===== config.mk =====
export PLATFORM = asap7
export DESIGN_NAME = clint_timer
export DESIGN_NICKNAME = d
export VERILOG_FILES = /design/src/rtl/clint_timer.sv
export SDC_FILE = /design/constraint.sdc
export NUM_CORES = 1
export LEC_CHECK = 0
export BUFFER_PORTS_ARGS = -buffer_cell BUFx2_ASAP7_75t_R
export CORE_UTILIZATION = 41
export CORNER = BC
export CTS_BUF_LIST = BUFx8_ASAP7_75t_R
export DETAILED_ROUTE_END_ITERATION = 8
export GPL_TIMING_DRIVEN = 1
export PLACE_DENSITY_LB_ADDON = 0.12
export SYNTH_ARGS = -nofsm -noshare
export SYNTH_HDL_FRONTEND = slang
export SYNTH_SLANG_ARGS = --single-unit

===== constraint.sdc =====
# times in ps, capacitances in fF
create_clock -name clk -period 330 [get_ports clk]
set_clock_uncertainty 10 [all_clocks]
set_input_delay 16.5 -clock clk [delete_from_list [all_inputs] [get_ports clk]]
set_output_delay 16.5 -clock clk [all_outputs]
set_load 0.5 [all_outputs]

===== src/rtl/clint_timer.sv =====
// CLINT-style machine timer: prescaled 64-bit mtime, mtimecmp, registered compare interrupt,
// and a single-outstanding req/ack slave port (2-cycle throughput, one-cycle ack pulse).
module clint_timer #(
  parameter int          TICK_DIV     = 4,
  parameter logic [15:0] MTIME_OFF    = 16'hBFF8,
  parameter logic [15:0] MTIMECMP_OFF = 16'h4000
) (
  input  logic        clk,
  input  logic        rst,
  input  logic        mem_req,
  input  logic        mem_we,
  input  logic [63:0] mem_addr,
  input  logic [63:0] mem_wdata,
  input  logic [7:0]  mem_wmask,
  output logic [63:0] mem_rdata,
  output logic        mem_ack,
  output logic [64:0] time_out
);

  localparam int            PW   = (TICK_DIV > 1) ? $clog2(TICK_DIV) : 1;
  localparam logic [PW-1:0] PMAX = PW'(TICK_DIV - 1);

  typedef enum logic {IDLE, ACK} state_t;

  state_t        state, state_nxt;
  logic [PW-1:0] presc;
  logic [63:0]   mtime, mtimecmp, rdata, rdata_nxt, mask;
  logic          time_int;
  logic          tick, access, sel_time, sel_cmp, wr_time, wr_cmp;
  logic          unused_addr;

  assign unused_addr = ^{mem_addr[63:16], mem_addr[2:0]};

  assign tick     = (presc == PMAX);
  assign sel_time = (mem_addr[15:3] == MTIME_OFF[15:3]);
  assign sel_cmp  = (mem_addr[15:3] == MTIMECMP_OFF[15:3]);

  always_comb begin
    mask = '0;
    for (int i = 0; i < 8; i++) mask[8*i +: 8] = {8{mem_wmask[i]}};
  end

  always_comb begin
    state_nxt = state;
    access    = 1'b0;
    case (state)
      IDLE: if (mem_req) begin
        access    = 1'b1;
        state_nxt = ACK;
      end
      ACK:     state_nxt = IDLE;
      default: state_nxt = IDLE;
    endcase
  end

  // An all-zero mask is a true no-op, so it must not suppress a pending tick.
  assign wr_time   = access & mem_we & sel_time & (|mem_wmask);
  assign wr_cmp    = access & mem_we & sel_cmp;
  assign rdata_nxt = sel_time ? mtime : (sel_cmp ? mtimecmp : 64'd0);

  always_ff @(posedge clk) begin
    if (!rst) begin
      state    <= IDLE;
      presc    <= '0;
      mtime    <= '0;
      mtimecmp <= '1;
      time_int <= 1'b0;
      rdata    <= '0;
    end else begin
      state    <= state_nxt;
      presc    <= tick ? '0 : presc + 1'b1;
      if (wr_time)   mtime <= (mtime & ~mask) | (mem_wdata & mask);
      else if (tick) mtime <= mtime + 64'd1;
      if (wr_cmp)    mtimecmp <= (mtimecmp & ~mask) | (mem_wdata & mask);
      time_int <= (mtime >= mtimecmp);
      if (access)    rdata <= rdata_nxt;
    end
  end

  assign mem_ack   = (state == ACK);
  assign mem_rdata = rdata;
  assign time_out  = {mtime, time_int};

endmodule


===== asap7_excerpts/config.mk =====
# From asap7/config.mk (excerpt)
# The design's config.mk overrides what is set with ?=.
export DONT_USE_CELLS          = *x1p*_ASAP7* *xp*_ASAP7*
export DONT_USE_CELLS          += SDF* ICG*
export IO_PLACER_H             ?= M4
export IO_PLACER_V             ?= M5
export MIN_ROUTING_LAYER       ?= M2
export MIN_CLK_ROUTING_LAYER   ?= M4
export MAX_ROUTING_LAYER       ?= M7

===== asap7_excerpts/tech.lef =====
# From asap7/lef/asap7_tech_1x_201209.lef (excerpt)
LAYER M2
  TYPE ROUTING ;
  DIRECTION HORIZONTAL ;
  WIDTH 0.018 ;
  PITCH 0.045 0.036 ;
END M2
LAYER M3
  TYPE ROUTING ;
  DIRECTION VERTICAL ;
  PITCH 0.036 ;
  WIDTH 0.018 ;
END M3
LAYER M4
  TYPE ROUTING ;
  DIRECTION HORIZONTAL ;
  PITCH 0.048 ;
  WIDTH 0.024 ;
END M4
LAYER M5
  TYPE ROUTING ;
  DIRECTION VERTICAL ;
  PITCH 0.048 ;
  WIDTH 0.024 ;
END M5
LAYER M6
  TYPE ROUTING ;
  DIRECTION HORIZONTAL ;
  PITCH 0.064 ;
  WIDTH 0.032 ;
END M6
LAYER M7
  TYPE ROUTING ;
  DIRECTION VERTICAL ;
  PITCH 0.064 ;
  WIDTH 0.032 ;
  TYPE ROUTING ;
  DIRECTION VERTICAL ;
END M7
# From asap7/lef/asap7sc7p5t_28_R_1x_220121a.lef (excerpt)
SITE asap7sc7p5t
  CLASS CORE ;
  SIZE 0.054 BY 0.270 ;
END asap7sc7p5t

===== asap7_excerpts/setRC.tcl =====
# From asap7/setRC.tcl (excerpt)
# kohm/um and fF/um, for estimates until the routed wires are extracted.
set_layer_rc -layer M2 -resistance 4.62311E-02 -capacitance 1.84542E-01
set_layer_rc -layer M3 -resistance 3.63251E-02 -capacitance 1.53955E-01
set_layer_rc -layer M4 -resistance 2.03083E-02 -capacitance 1.89434E-01
set_layer_rc -layer M5 -resistance 1.93005E-02 -capacitance 1.71593E-01
set_layer_rc -layer M6 -resistance 1.18619E-02 -capacitance 1.76146E-01
set_layer_rc -layer M7 -resistance 1.25311E-02 -capacitance 1.47030E-01
set_wire_rc -signal -resistance 3.23151E-02 -capacitance 1.73323E-01
set_wire_rc -clock -resistance 5.13971E-02 -capacitance 1.44549E-01

===== asap7_excerpts/cells.lib =====
/* Parts of the Liberty data used for synthesis and timing (excerpt, values as in the source).
   Cells: for some kinds of gate, the type with the most instances after synthesis of the first run.
   It also covers part of the worst setup path after synthesis of the first run. Some of that path's
   arcs have their delay table, in full. Where several tables fit an arc's edges, the slowest sets
   its delay; tables that set no delay on this path are left out. Units and nominal conditions, the
   same in each file, are given once. Other cells, attributes and tables are omitted. */
/* asap7/lib/NLDM/asap7sc7p5t_AO_RVT_FF_nldm_211120.lib.gz */
library (asap7sc7p5t_AO_RVT_FF_nldm_211120) {
  delay_model : table_lookup;
  capacitive_load_unit (1,ff);
  leakage_power_unit : "1pW";
  time_unit : "1ps";
  voltage_unit : "1V";
  input_threshold_pct_fall : 50;
  input_threshold_pct_rise : 50;
  nom_temperature : 0;
  nom_voltage : 0.77;
  output_threshold_pct_fall : 50;
  output_threshold_pct_rise : 50;
  slew_lower_threshold_pct_fall : 10;
  slew_lower_threshold_pct_rise : 10;
  slew_upper_threshold_pct_fall : 90;
  slew_upper_threshold_pct_rise : 90;
  operating_conditions (PVT_0P77V_0C) {
    process : 1;
    temperature : 0;
    voltage : 0.77;
  }
  lu_table_template (delay_template_7x7_x1) {
    variable_1 : input_net_transition;
    variable_2 : total_output_net_capacitance;
  }
  cell (AO21x1_ASAP7_75t_R) {
    area : 0.08748;
    leakage_power () {
      value : 82.0151;
    }
    pin (Y) {
      direction : output;
      function : "(A1 * A2) + (B)";
    }
    pin (A1) {
      direction : input;
      capacitance : 0.620008;
      rise_capacitance : 0.620008;
      fall_capacitance : 0.611597;
    }
    pin (A2) {
      direction : input;
      capacitance : 0.634173;
      rise_capacitance : 0.634173;
      fall_capacitance : 0.634001;
    }
    pin (B) {
      direction : input;
      capacitance : 0.634463;
      rise_capacitance : 0.626818;
      fall_capacitance : 0.634463;
    }
  }
  cell (AO32x1_ASAP7_75t_R) {
    area : 0.11664;
    pin (Y) {
      direction : output;
      function : "(A1 * A2 * A3) + (B1 * B2)";
      timing () {
        related_pin : "A2";
        timing_sense : positive_unate;
        timing_type : combinational;
        when : "(A1 * A3 * B1 * !B2)";
        cell_fall (delay_template_7x7_x1) {
          index_1 ("5, 10, 20, 40, 80, 160, 320");
          index_2 ("0.72, 1.44, 2.88, 5.76, 11.52, 23.04, 46.08");
          values ( \
            "20.2424, 22.6815, 26.7646, 33.937, 47.5097, 74.217, 127.483", \
            "21.3967, 23.839, 27.9285, 35.1319, 48.7043, 75.415, 128.674", \
            "23.6934, 26.1286, 30.1894, 37.3923, 50.9531, 77.6618, 130.921", \
            "27.67, 30.1385, 34.2871, 41.5321, 55.1394, 81.8479, 135.121", \
            "33.7768, 36.3974, 40.6755, 48.0436, 61.6876, 88.4024, 141.656", \
            "43.0554, 45.8891, 50.3914, 57.974, 71.7443, 98.5528, 151.879", \
            "57.7046, 60.8854, 65.8004, 73.7967, 87.7961, 114.636, 167.954" \
          );
        }
      }
    }
    pin (A1) {
      direction : input;
      capacitance : 0.555933;
      rise_capacitance : 0.551033;
      fall_capacitance : 0.555933;
    }
    pin (A2) {
      direction : input;
      capacitance : 0.469737;
      rise_capacitance : 0.469737;
      fall_capacitance : 0.466388;
    }
    pin (A3) {
      direction : input;
      capacitance : 0.517448;
      rise_capacitance : 0.517448;
      fall_capacitance : 0.513832;
    }
    pin (B1) {
      direction : input;
      capacitance : 0.485909;
      rise_capacitance : 0.485159;
      fall_capacitance : 0.485909;
    }
    pin (B2) {
      direction : input;
      capacitance : 0.443089;
      rise_capacitance : 0.443089;
      fall_capacitance : 0.437955;
    }
  }
}
/* asap7/lib/NLDM/asap7sc7p5t_INVBUF_RVT_FF_nldm_220122.lib.gz */
library (asap7sc7p5t_INVBUF_RVT_FF_nldm_211120) {
  cell (INVx1_ASAP7_75t_R) {
    area : 0.04374;
    leakage_power () {
      value : 32.6162;
    }
    pin (Y) {
      direction : output;
      function : "!A";
    }
    pin (A) {
      direction : input;
      capacitance : 0.683716;
      rise_capacitance : 0.683678;
      fall_capacitance : 0.683716;
    }
  }
}
/* asap7/lib/NLDM/asap7sc7p5t_OA_RVT_FF_nldm_211120.lib.gz */
library (asap7sc7p5t_OA_RVT_FF_nldm_211120) {
  cell (OA211x2_ASAP7_75t_R) {
    area : 0.11664;
    leakage_power () {
      value : 109.87;
    }
    pin (Y) {
      direction : output;
      function : "(A1 * B * C) + (A2 * B * C)";
    }
    pin (A1) {
      direction : input;
      capacitance : 0.541166;
      rise_capacitance : 0.536639;
      fall_capacitance : 0.541166;
    }
    pin (A2) {
      direction : input;
      capacitance : 0.570419;
      rise_capacitance : 0.570067;
      fall_capacitance : 0.570419;
    }
    pin (B) {
      direction : input;
      capacitance : 0.437017;
      rise_capacitance : 0.437017;
      fall_capacitance : 0.430291;
    }
    pin (C) {
      direction : input;
      capacitance : 0.447261;
      rise_capacitance : 0.447261;
      fall_capacitance : 0.439142;
    }
  }
}
/* asap7/lib/NLDM/asap7sc7p5t_SIMPLE_RVT_FF_nldm_211120.lib.gz */
library (asap7sc7p5t_SIMPLE_RVT_FF_nldm_250407) {
  lu_table_template (delay_template_7x7) {
    variable_1 : input_net_transition;
    variable_2 : total_output_net_capacitance;
  }
  cell (NAND2x1_ASAP7_75t_R) {
    area : 0.08748;
    cell_leakage_power : 73.0228;
    leakage_power () {
      value : 73.0228;
    }
    pin (Y) {
      direction : output;
      function : "(!A) + (!B)";
    }
    pin (A) {
      direction : input;
      capacitance : 1.07898;
      rise_capacitance : 1.07898;
      fall_capacitance : 1.04531;
    }
    pin (B) {
      direction : input;
      capacitance : 1.08055;
      rise_capacitance : 1.07894;
      fall_capacitance : 1.08055;
    }
  }
  cell (OR4x1_ASAP7_75t_R) {
    area : 0.10206;
    pin (Y) {
      direction : output;
      function : "(A) + (B) + (C) + (D)";
      timing () {
        related_pin : "C";
        timing_sense : positive_unate;
        timing_type : combinational;
        cell_fall (delay_template_7x7) {
          index_1 ("5, 10, 20, 40, 80, 160, 320");
          index_2 ("0.72, 1.44, 2.88, 5.76, 11.52, 23.04, 46.08");
          values ( \
            "25.011, 27.8934, 32.5978, 40.5182, 54.6336, 81.568, 134.871", \
            "25.9044, 28.7735, 33.4832, 41.4054, 55.5268, 82.4623, 135.765", \
            "27.6714, 30.5369, 35.2469, 43.1719, 57.2928, 84.2386, 137.544", \
            "30.6466, 33.6204, 38.3894, 46.3987, 60.5524, 87.5018, 140.802", \
            "35.292, 38.3431, 43.2666, 51.441, 65.8672, 92.9728, 146.29", \
            "43.4682, 46.7068, 51.8352, 60.2463, 74.8031, 102.075, 155.58", \
            "58.0273, 61.5575, 67.1063, 75.9418, 90.8791, 118.162, 171.656" \
          );
        }
      }
    }
    pin (A) {
      direction : input;
      capacitance : 0.65693;
      rise_capacitance : 0.65693;
      fall_capacitance : 0.65538;
    }
    pin (B) {
      direction : input;
      capacitance : 0.613645;
      rise_capacitance : 0.602144;
      fall_capacitance : 0.613645;
    }
    pin (C) {
      direction : input;
      capacitance : 0.612334;
      rise_capacitance : 0.599666;
      fall_capacitance : 0.612334;
    }
    pin (D) {
      direction : input;
      capacitance : 0.630443;
      rise_capacitance : 0.61667;
      fall_capacitance : 0.630443;
    }
  }
}
/* asap7/lib/NLDM/asap7sc7p5t_SEQ_RVT_FF_nldm_220123.lib */
library (asap7sc7p5t_SEQ_RVT_FF_nldm_220123) {
  cell (DFFHQNx1_ASAP7_75t_R) {
    area : 0.2916;
    leakage_power () {
      value : 150.698;
    }
    pin (QN) {
      direction : output;
      function : "IQN";
    }
    pin (CLK) {
      direction : input;
      capacitance : 0.52201;
      rise_capacitance : 0.517449;
      fall_capacitance : 0.52201;
    }
    pin (D) {
      direction : input;
      capacitance : 0.62135;
      rise_capacitance : 0.62135;
      fall_capacitance : 0.619256;
    }
    ff (IQN,IQNN) {
      clocked_on : "CLK";
      next_state : "!D";
    }
  }
}

* Use of the excerpt's cells after synthesis of the first run *
cells by type
  cell                           count  area (um^2)
  INVx1                          218    9.535
  DFFHQNx1                       196    57.154
  NAND2x1                        120    10.498
  OA211x2                        116    13.530
  AO21x1                         95     8.311
  OR4x1                          39     3.980
  AO32x1                         30     3.499
  types not in the excerpt (31)  576    62.271
  all cells                      1390   168.778

* Cell delays on the worst setup path before layout of the first run *
No wires, ideal clock.

start of the path
  path kind = flip-flop to flip-flop
  clock arrival at the launching flip-flop = 0.0 ps

arcs
  cell      pins     edge in and out  input slew (ps)  fanout  load capacitance (fF)  arc delay (ps)  arrival at the output (ps)
  DFFHQNx1  CLK->QN  rise->fall       0.0              6       5.03                   46.7            46.7
  OR5x1     C->Y     fall->fall       34.8             5       3.47                   45.0            91.7
  OR3x1     B->Y     fall->fall       25.6             2       1.94                   27.5            119.2
  BUFx6f    A->Y     fall->fall       15.0             10      6.99                   17.1            136.4
  OR3x2     B->Y     fall->fall       9.5              7       4.01                   29.6            166.0
  OR4x1     C->Y     fall->fall       16.9             7       4.20                   38.3            204.3
  OR4x1     D->Y     fall->fall       26.9             4       3.25                   37.2            241.6
  OR4x1     C->Y     fall->fall       22.8             2       1.56                   31.4            272.9
  AO32x1    A2->Y    fall->fall       14.6             1       0.43                   21.5            294.4
  OA211x2   B->Y     fall->fall       7.4              1       0.62                   24.7            319.1

at the end point
  arrival time = 319.1 ps
  data required time = 309.9 ps
  slack = -9.2 ps

==> results summary, run 1 <==
Leaving out fill and tap cells, the most frequent cell in the layout is BUFx2_ASAP7_75t_R. At the end of routability-driven placement, the weighted congestion stood at 0.5620. The sequential share of the synthesized area is 0.3386. Data on the critical path arrives at its endpoint at approximately 350 ps. The worst setup path is captured at a register.

The clock reaches the later pin of the worst-skew pair after 54 ps. The startpoint identified for the worst hold timing path is mem_wdata[38]. The number of clock buffers inserted by TritonCTS is 17. Synthesis produced approximately 1400 cells. The net count after synthesis came out at between 1500 and 2000.

STA classifies the critical path startpoint as a register. Across all layers, the routed design uses between 10000 and 15000 vias. The count of cell instances traversed by the critical path came out at 8. The critical path is of the reg -> reg type.

Yosys attributes the largest share of cell area to DFFHQNx1_ASAP7_75t_R, OA211x2_ASAP7_75t_R, AO221x1_ASAP7_75t_R. The total overflow left after global routing is 0. The achievable clock frequency came out at approximately 3200 MHz.

The proportion of power drawn by combinational gates came out at 0.156. The first global-routing pass estimated between 7 and 8 mm of wire. The mean routed wirelength per cell came out at 2.338 um. The run finished with clean final reports.

The power per standard cell area came out at between 9000 and 10000 nW/um2. The multi-input gate area in the final layout came out at roughly 95 um2. After clock tree synthesis, the clock-pin slew on the worst setup and hold paths is between 10 and 15 ps. The mapped cell area is about 170 um2. The site row count is 74. After the first detailed-routing iteration, the DRC count stood at about 360.

The endpoint of the worst register-to-register path is mtime[54]$_SDFFE_PN0P_. After filler insertion, the fill cell instance count of the layout stands at about 2300. The final number of hold-violating endpoints came out at 0. In the finished design, the share of the clock period the worst path needs comes to 0.9500. After synthesis, the netlist uses 38 different library cells. The leakage component of the power is ~140 nW.

The critical path required time came out at around 370 ps. For this design, the slowest cell found on the critical path is OR3x2_ASAP7_75t_R. Clock tree synthesis found a total of 196 sinks. The pre-antenna-repair detailed-routing pass consisted of 5 iterations. The design draws around 1.9 mW. The final routed DRC violation total is 0. A synthesized cell averages 0.1214 um2. The yosys synthesis warning count came out at 1. The die covers around 500 um2. The largest buffer count on any clock path came out at 2. The path class of the tightest hold or removal check is in -> reg. The critical register-to-register path startpoint is mtime[4]$_SDFFE_PN0P_.

Grouping stages by cell kind, the critical path spends the most delay in simple AND/OR/NAND/NOR gates. Tracing the worst setup path back leads to its startpoint at mtime[4]$_SDFFE_PN0P_. The core area is between 400 and 500 um2.

Entering global routing, the biggest net connects 66 pins. The clock network power share is 0.342. The setup slack of the worst register-to-register path is 16 ps.

For the pin with the worst max-slew slack, the measured transition is 168.8 ps. The initial utilization of the core area, before any placement, comes to 0.4172. For this run, the leading register cell type out of synthesis is DFFHQNx1_ASAP7_75t_R.

The width of the chip is between 20 and 25 um. The worst setup slack after layout came out at approximately 16 ps. In the final layout, the share of cells above drive strength 1 is 0.4562. The signal on the critical path passes through OR5x1 -> OR3x1 -> OR3x2 -> OR4x1 -> OR4x1 -> OR4x1 -> AO32x1 -> OA211x2. The tool flagged a number of max-cap violations equal to 0. The number of nets with antenna violations after routing came out at 0. The area growth from synthesis to layout is 22.74%.

The net switching power is 0.4875 mW. The count of buffer and inverter cells on the critical path is 0. The total wire length is ~4.6 mm. The H-tree generated during clock tree synthesis spans 4 levels. The critical-path maximum fanout is 8. The design internal power came out at approximately 1.4 mW. During placement, the flow inserted port buffers numbering approximately 220.

The post-synthesis register bit count is about 200. In this run the cell area measured after placement is approximately 190 um2. The fraction of synthesized cell area taken by the top area cell type is 0.3386. The most repeated library cell on the critical path is OR4x1_ASAP7_75t_R. The maximum ir drop on the vdd rail came out at 3.756 mV. In this design, the stage delay of the slowest critical-path cell is around 40 ps. The final number of setup-violating endpoints is 0. The cell sitting at the root of the clock tree is a BUFx8_ASAP7_75t_R. TritonCTS built the clock tree.

The worst slack at placement came out at ~14 ps. The clock period could shrink to roughly 310 ps. The net count reported at finish is between 1500 and 2000. The library cell with the largest summed area after synthesis is DFFHQNx1_ASAP7_75t_R.

The area used by sequential logic in the layout is about 57 um2. The relative slew slack came out at 0.4726. Setup repair after global routing left no endpoint under its margin. Of the total power, registers draw 0.502. The top cell types in the final layout, fill and taps aside, are BUFx2_ASAP7_75t_R, INVx1_ASAP7_75t_R, DFFHQNx1_ASAP7_75t_R.

The height of the chip came out at about 22 um. Once the clock tree was built, the resizer swapped 0 gates to a different size. The HPWL reported at the end of detailed placement is around 3.3 mm. The overall global routing resource usage came out at 0.1116. The proportion of total power due to net switching is 0.2573. Measured on the finished design, the core utilization comes to 0.5120. The number of global-route vias before repair is 13820.

The critical path ends at mtime[54]$_SDFFE_PN0P_. In the synthesized netlist the async set-or-reset flop fraction comes to 0. For this design the top-level I/O count stands at 270. The number of antenna repair diodes is 0.

The final cell area excluding filler cells is about 210 um2. The max-slew violation total from the final report came out at 0. Counting cells, the worst reg-to-reg path comes to 8. After detailed routing, the number of vias per cell comes to ~7.5.
power groups by stage:
stage                     registers (mW)  logic (mW)  clock network, mW
after floorplan                    0.981       0.164                  0
after global placement             0.982       0.258                  0
after detailed placement           0.982       0.259                  0
after CTS                          0.952       0.297              0.656
after global routing               0.952       0.311              0.682
final                              0.951       0.296              0.648
tightest hold or removal path, delay by kind of cell:
| family | cells | cell delay, ps |
|---|---|---|
| AOI/OAI and AO/OA | 1 | 11 |
| buffers and inverters | 3 | 38 |
| and+or+nand+nor | 2 | 12 |
cell type report:
class / count / share of cell area
multi-input combinational: 880 / 0.4583
sequential: 196 / 0.2760
timing repair buffer: 488 / 0.1772
inverter: 218 / 0.04603
tap: 148 / 0.02083
clock buffer: 22 / 0.01858
clock inverter: 9 / 0.003097
cell families (layout without fill, tap and decap cells):
logic type               Yosys count  count (layout)  synth area share
AO/OA/AOI/OAI                    435             435            0.3004
XOR/XNOR                          45              45           0.04276
adder cells (fa/ha/maj)           15              15           0.01166
buffers and inverters            314             737           0.09891
flip-flops                       196             196            0.3386
AND/OR/NAND/NOR                  385             385            0.2076
flip-flops by register name, indices dropped and copies added (netlist names):
register,flops
mem_rdata,64
mtime,64
mtimecmp,64
presc,2
mem_ack,1
time_int,1
cells in the mapped netlist, types with 2 or more instances:
library cell          instances
AND2x2_ASAP7_75t_R           28
AND3x1_ASAP7_75t_R           22
AND4x1_ASAP7_75t_R           19
AND5x1_ASAP7_75t_R            3
AO21x1_ASAP7_75t_R           95
AO221x1_ASAP7_75t_R          74
AO22x1_ASAP7_75t_R           16
AO32x1_ASAP7_75t_R           30
AO33x2_ASAP7_75t_R            5
AOI211x1_ASAP7_75t_R          2
AOI21x1_ASAP7_75t_R           4
AOI221x1_ASAP7_75t_R          2
AOI22x1_ASAP7_75t_R          11
BUFx2_ASAP7_75t_R            93
BUFx6f_ASAP7_75t_R            2
DFFHQNx1_ASAP7_75t_R        196
INVx1_ASAP7_75t_R           218
MAJx2_ASAP7_75t_R            15
NAND2x1_ASAP7_75t_R         120
NOR2x1_ASAP7_75t_R           79
NOR3x1_ASAP7_75t_R            2
OA211x2_ASAP7_75t_R         116
OA21x2_ASAP7_75t_R           57
OA222x2_ASAP7_75t_R           2
OA33x2_ASAP7_75t_R            2
OAI21x1_ASAP7_75t_R          14
OAI22x1_ASAP7_75t_R           2
OR2x2_ASAP7_75t_R            34
OR3x1_ASAP7_75t_R            29
OR4x1_ASAP7_75t_R            39
OR5x1_ASAP7_75t_R             9
XNOR2x2_ASAP7_75t_R          40
XOR2x2_ASAP7_75t_R            5
worst min-delay path by stage:
| stage | end | cells after the start |
|---|---|---|
| 2_1_floorplan | mem_ack$_SDFF_PN0_ | 1 |
| 6_report | mtimecmp[38]$_SDFFE_PN1P_ | 6 |
| 5_1_grt | mtime[30]$_SDFFE_PN0P_ | 4 |
| 3_5_place_dp | mem_ack$_SDFF_PN0_ | 2 |
| 4_1_cts | mtimecmp[38]$_SDFFE_PN1P_ | 6 |
| 3_3_place_gp | mem_ack$_SDFF_PN0_ | 2 |
routing by layer:
layer / wire length [um] / part of all wire / up-vias / track usage
M1: - / - / 5735 / -
M2: 1792 / 0.39 / 8060 / 0.2443
M3: 2272 / 0.50 / 784 / 0.2302
M4: 373 / 0.081 / 154 / 0.03656
M5: 145 / 0.032 / 2 / 0.03088
M6: 0 / 0 / 0 / 0
M7: 0 / 0 / - / 0
per-stage QoR:
step                std cells  TNS (ps)  hold slack [ps]
floorplan                1390    -7.389            6.508
global placement         1720         0            21.01
detailed placement       1720         0            21.62
CTS                      1961         0           0.1461
global route             1961         0           0.6407
finish                   1961         0            4.992
what timing repair did:
item	in CTS	in global routing
setup buffers	0	0
hold endpoints to repair	108	0
hold buffers	210	0
(Power assumes the default switching activity.)
==> run 2: changes to the inputs <==
Settings changed: ABC_CLOCK_PERIOD_IN_PS set to 330, REMOVE_ABC_BUFFERS set to 1.
==> run 2 against run 1 <==
Via count is 1.0% higher. Global-route usage is 0.087 points higher. Routed wire length grew 2.1%. Maximum frequency down 0.62%. Sequential power barely moved. Clock power shrank 2%. Total power decreased by 0.76%. Combinational power barely moved. Clock-buffer cell count shrank 1. Critical path depth rose by 1. Sequential share of layout area is essentially flat.
==> results summary, run 2 (synthesized netlist as in run 1, its figures left out) <==
The clock net in this run drives a total of slightly below 200 sinks. The final number of setup-violating endpoints came out at 0. The worst hold path terminates at mtimecmp[41]$_SDFFE_PN1P_. The final total negative setup slack came out at 0 ps. The worst slack at placement is about 18 ps. In this run the clock root is driven by a BUFx8_ASAP7_75t_R. In this run the post-CTS setup repair buffer count came out at 0.

The clock period minus final worst setup slack is 315.5 ps. The critical register-to-register path startpoint is mem_ack$_SDFF_PN0_. IR analysis of the VDD net gives a maximum drop of between 3 and 4 mV. The instance count along the most critical hold path came out at 6. The die covers 496.8 um2. The relative slew slack came out at 0.5576. The number of nets with antenna violations after routing is 0. The detailed-route vias per instance is about 7.6.

The M2 global-route usage came out at 0.2655. The M4 layer usage reported by global route is 0.02959. For this configuration, the core starts out at a cell density of 0.4172. The endpoint of the worst register-to-register path is mtime[57]$_SDFFE_PN0P_.

The core area came out at roughly 400 um2. TritonCTS built the clock tree. The net count of the finished layout is roughly 1900.

The total number of vias came out at approximately 15000. For this run, the share of the core covered by cells in the final layout is 0.5111. The height of the chip is between 20 and 25 um.

The most repeated library cell on the critical path is NAND2x1_ASAP7_75t_R. No sink is reached through more buffers than the 2 on the longest clock path. The number of global-route vias before repair was 13650.

The worst setup slack after layout is approximately 15 ps. The HPWL reported at the end of detailed placement came out at around 3.4 mm. The setup slack of the worst register-to-register path came out at 15 ps.

Power comes to approximately 1.9 mW. The power per standard cell area came out at 9093 nW/um2. In the global route stage, M3 resource usage came out at 0.2213. In this run the cell area measured after placement is ~190 um2. The first global-routing pass estimated 7.212 mm of wire. The critical path required time came out at ~360 ps. The width of the chip is 22.29 um.

The critical setup path kind is reg -> reg. The final standard cell count with taps included and fillers excluded is 1958. The clock insertion delay at the later pin of the skew report came out at 53 ps. The path class of the tightest hold or removal check is in -> reg.

In this run the core area contains 74 standard-cell rows. The critical-path maximum fanout came out at 28. Of the cells placed in the final design, the portion with a size suffix greater than 1 is 0.4536. The clock-pin slew of the registers on the worst-case setup and hold paths came out at around 15 ps. The final period utilization came out at 0.9560.

Across all hold checks on the routed design, the worst slack comes to 4.075 ps. The run finished with clean final reports. The count of buffer and inverter cells on the critical path came out at 1. The area used by sequential logic in the layout came out at 57.15 um2. The arrival time reported for the critical path endpoint came out at 349 ps.

The first-pass iteration count of the detailed router is 6. The mean routed wirelength per cell came out at 2.391 um. On the worst path, the slowest cell contributes a delay of 47 ps. The max capacitance violation total came out at 0.

The most common cell after layout, fill and taps aside is BUFx2_ASAP7_75t_R. The analysis attributes to cell leakage a power of approximately 140 nW. The beginning of the worst hold path is mem_wdata[41]. The deepest level of the CTS H-tree is 4. The final number of hold-violating endpoints is 0. The count of pins on the block boundary came out at 270. The number of antenna repair diodes is 0. In the final layout, the multi-input gates occupy ~95 um2.

The routed design has 4.681 mm of wire. The number of placed instances, taps included, is between 1500 and 2000. The global routing stage identified its most utilized layer as M2. The max-slew violation total from the final report came out at 0. The count of buffers added on input and output ports is 218. The startpoint type of the worst setup path is a register. The largest individual stage delay along the critical path comes from the cell DFFHQNx1_ASAP7_75t_R.

The number of design-rule violations left by the first detailed-router iteration is 302. Global routing finished with a remaining overflow of 0. The final routed DRC violation total came out at 0. The count of fill cells added during filler insertion is between 2000 and 2500. The family with the most delay on the worst path is simple AND/OR/NAND/NOR gates.

In the layout the commonest cells are BUFx2_ASAP7_75t_R, INVx1_ASAP7_75t_R, DFFHQNx1_ASAP7_75t_R. For this run, the total global-route usage over all layers was measured as 0.1125. Setup repair after global routing left no endpoint under its margin. The signal on the critical path passes through AND2x2 -> OA211x2 -> AND3x1 -> BUFx3 -> NAND2x1 -> NAND2x1 -> OA21x2 -> AND4x1 -> AO21x1. The number of cells traversed by the worst register-to-register path came out at 9. The pin count of the biggest net entering global routing is 66. The final cell area excluding filler cells came out at ~210 um2. The pin slew with the least headroom to its limit came out at roughly 140 ps. The placer congestion estimate is 0.5728.

The number of clock buffers inserted by TritonCTS came out at 17. STA classifies the critical path endpoint as a register. The layout overhead on the synthesized area came out at 22.53%.

Timing would allow up to about 3200 MHz.
## run 2: cell count changes in the layout (fill, tap and decap cells not counted), sizes merged
cell and change:
INV +2, BUF -5
## run 2: repair_timing
action                                 4_1_cts  5_1_grt
resized for setup                            0        0
hold buffers                               207        0
endpoints found under the hold margin      117        0
## run 2: power breakdown
group | leakage [nW] | total, mW | switching [mW] | internal [mW]
registers | 29.5 | 0.950 | 0.0177 | 0.933
clock network | 3.65 | 0.634 | 0.334 | 0.301
logic | 105 | 0.296 | 0.136 | 0.160
## run 2: worst register-to-register path: cells and delay by family, from the launching register on
kind | cells | stage delay (ps)
flops | 1 | 47
buf+inv | 1 | 38
simple gates | 5 | 147
compound gates | 3 | 66
## run 2: final cells by class
class,instances,area share
multi-input combinational,880,0.4590
inverter,218,0.04611
timing repair buffer,484,0.1763
clock buffer,21,0.01777
clock inverter,11,0.003525
sequential,196,0.2764
tap,148,0.02087
## run 2: worst max-delay path by stage
| stage | startpoint | to | slack, ps | cells past startpoint |
|---|---|---|---|---|
| detailed placement | mtime[28]$_SDFFE_PN0P_ | mtime[54]$_SDFFE_PN0P_ | 18 | 8 |
| floorplan | mem_ack$_SDFF_PN0_ | mtime[57]$_SDFFE_PN0P_ | -106 | 8 |
| CTS | mtime[3]$_SDFFE_PN0P_ | mtime[63]$_SDFFE_PN0P_ | 22 | 9 |
| global route | mem_ack$_SDFF_PN0_ | mtime[57]$_SDFFE_PN0P_ | 9 | 9 |
| global placement | mtime[28]$_SDFFE_PN0P_ | mtime[54]$_SDFFE_PN0P_ | 19 | 8 |
| finish | mem_ack$_SDFF_PN0_ | mtime[57]$_SDFFE_PN0P_ | 15 | 9 |
## run 2: layer usage
metal,wire (um),up-vias
M7,0,-
M6,0,0
M5,144,4
M4,397,158
M3,2237,891
M2,1902,8105
M1,-,5728
==> run 3: changes to the inputs <==
==> constraint.sdc (replaced) <==
# times in ps, capacitances in fF
create_clock -name clk -period 330 [get_ports clk]
set_clock_uncertainty 10 [all_clocks]
set_input_delay 0 -clock clk [delete_from_list [all_inputs] [get_ports clk]]
set_output_delay 0 -clock clk [all_outputs]
set_load 0.5 [all_outputs]
==> run 3 against run 2 <==
Critical path type unchanged. Clock-buffer cell count fell by 1. Clock power decreased by 2%. Largest cell class unchanged. First-iteration DRC count rose by 24%. Largest power group unchanged. Total power up 0.13%.
==> results summary, run 3 (synthesized netlist as in run 1, its figures left out) <==
The run finished with clean final reports. After clock tree synthesis, the clock-pin slew on the worst setup and hold paths is between 15 and 20 ps. The number of antenna repair diodes came out at 0. The pin count of the biggest net entering global routing came out at 65. The total setup buffers inserted after CTS is 0. For this run, the top clock speed supported by timing is around 3100 MHz. The overall power after layout came out at 1.883 mW.

Leaving out fill and tap cells, the most frequent cell in the layout is BUFx2_ASAP7_75t_R. The final number of hold-violating endpoints came out at 0. The area of the die came out at 496.8 um2. The first-pass iteration count of the detailed router is 4. The effective utilization at floorplan is 0.4172.

In this run the tool buffered the top-level ports with ~220 buffer cells. The proportion of layout cells with a drive suffix above 1 is 0.4920. In the global route stage, overall resource usage came out at 0.1157. Dividing the final minimum period by the clock period gives 0.9676.

TritonCTS built the clock tree. The detailed-route vias per instance came out at around 7.4. The post-cts sizing count came out at 0. The leakage component of the power came out at ~150 nW.

The number of cells in the design after placement came out at 1720. The final routed DRC violation total came out at 0. The H-tree was split into 4 levels. The global-route wire length before repair is around 7.4 mm. The maximum ir drop on the vdd rail is about 3.8 mV. In the layout the commonest cells are BUFx2_ASAP7_75t_R, INVx1_ASAP7_75t_R, DFFHQNx1_ASAP7_75t_R.

Measured along the x axis, the die boundary spans 22.29 um. The standard cell area after detailed placement is approximately 190 um2. The HPWL reported at the end of detailed placement came out at roughly 3.4 mm. The count of cells in the finished layout, fillers not included, comes to about 2100. The relative slew slack came out at 0.5507. The final number of setup-violating endpoints came out at 0.

The longest clock path from root to sink contains 2 buffers. Setup repair after global routing left no endpoint under its margin. The max-slew violation total from the final report came out at 0. Summed over all layers, the routed wires come to 4.840 mm. The mean routed wirelength per cell is between 2 and 2.5 um.

The arrival time reported for the critical path endpoint is roughly 360 ps. The number of global-route vias before repair came out at around 14000. In this run the standard cell core region covers slightly above 400 um2. The number of nets with antenna violations after routing came out at 0.

In this run the vertical extent of the chip is 22.29 um. After the first detailed-routing iteration, the DRC count stood at ~380. The overflow left after global routing came out at 0. The number of clock buffers inserted by TritonCTS is 17.

The max capacitance violation total came out at 0. The placer congestion estimate came out at approximately 0.57. By startpoint and endpoint, the worst setup path is classified as reg -> reg. The power per standard cell area came out at approximately 8700 nW/um2. The net count of the finished layout is 2073. The critical path required time came out at 369 ps. The clock insertion delay at the later pin of the skew report is between 50 and 60 ps. The count of pins on the block boundary is 270. The cell sitting at the root of the clock tree is a BUFx8_ASAP7_75t_R. The pin slew with the least headroom to its limit came out at around 140 ps.

The site row count came out at 74. The startpoint type of the worst setup path is a register. The total number of vias is about 15000.

The critical-path maximum fanout came out at 7. The path type of the worst min-delay path is in -> reg. The clock drives slightly below 200 sinks. The worst path in the final design needs a cycle of between 300 and 400 ps, including I/O delays and setup. The final cell area excluding filler cells is ~220 um2.

The layout overhead on the synthesized area is 28.32%. The worst setup path is captured at a register.
## run 3: worst max-delay path: stages (launching register included)
cell and delay (ps):
DFFHQNx1_ASAP7_75t_R 39, OR4x1_ASAP7_75t_R 32, OR5x1_ASAP7_75t_R 43, OR5x1_ASAP7_75t_R 36
OR4x1_ASAP7_75t_R 43, OR4x1_ASAP7_75t_R 33, OR4x1_ASAP7_75t_R 31, AO32x1_ASAP7_75t_R 23
OA211x2_ASAP7_75t_R 25
## run 3: power by group
group / switching (mW) / internal [mW]
registers: 0.0167 / 0.933
clock network: 0.333 / 0.288
logic: 0.142 / 0.171
## run 3: what timing repair did
action / 4_1_cts / 5_1_grt
endpoints found under the hold margin: 135 / 0
endpoints found under the setup margin: 0 / 0
hold buffers: 342 / 0
## run 3: metal layers
layer	share of wire	vias to the layer above	track usage	wire length (um)
M1	-	5999	-	-
M2	0.41	8377	0.2741	1966
M3	0.48	898	0.2293	2310
M4	0.088	148	0.02967	425
M5	0.028	0	0.02903	137
M6	0	0	0	0
M7	0	-	0	0
## run 3: layout make-up
cell class,instances,area (um2)
Timing Repair Buffer,620,46.39
Multi-Input combinational cell,880,94.93
Clock inverter,11,0.7436
Sequential cell,196,57.15
Tap cell,148,4.316
Clock buffer,20,3.499
Inverter,218,9.535
Fill cell,2313,188.0
## run 3: metrics by stage
step / hold slack, ps / worst slack (ps) / util / TNS (ps)
6_report: 2.248 / 10.68 / 0.5353 / 0
3_5_place_dp: 5.228 / 7.405 / 0.4632 / 0
2_1_floorplan: -14.28 / -106.4 / - / -4403
3_3_place_gp: 5.040 / 8.259 / 0.4632 / 0
5_1_grt: 0.7081 / 1.161 / 0.5353 / 0
4_1_cts: 0.01153 / 11.69 / 0.5353 / 0
## run 3: final timing paths
kind                               start                      to  slack [ps]  depth (start not counted)
setup / recovery  mtime[28]$_SDFFE_PN0P_  mtime[54]$_SDFFE_PN0P_          11                          8
hold / removal             mem_wdata[42]  mtime[42]$_SDFFE_PN0P_           2                          5
setup reg to reg  mtime[28]$_SDFFE_PN0P_  mtime[54]$_SDFFE_PN0P_          11                          8
hold reg to reg      presc[0]$_SDFF_PP0_     presc[0]$_SDFF_PP0_          37                          1
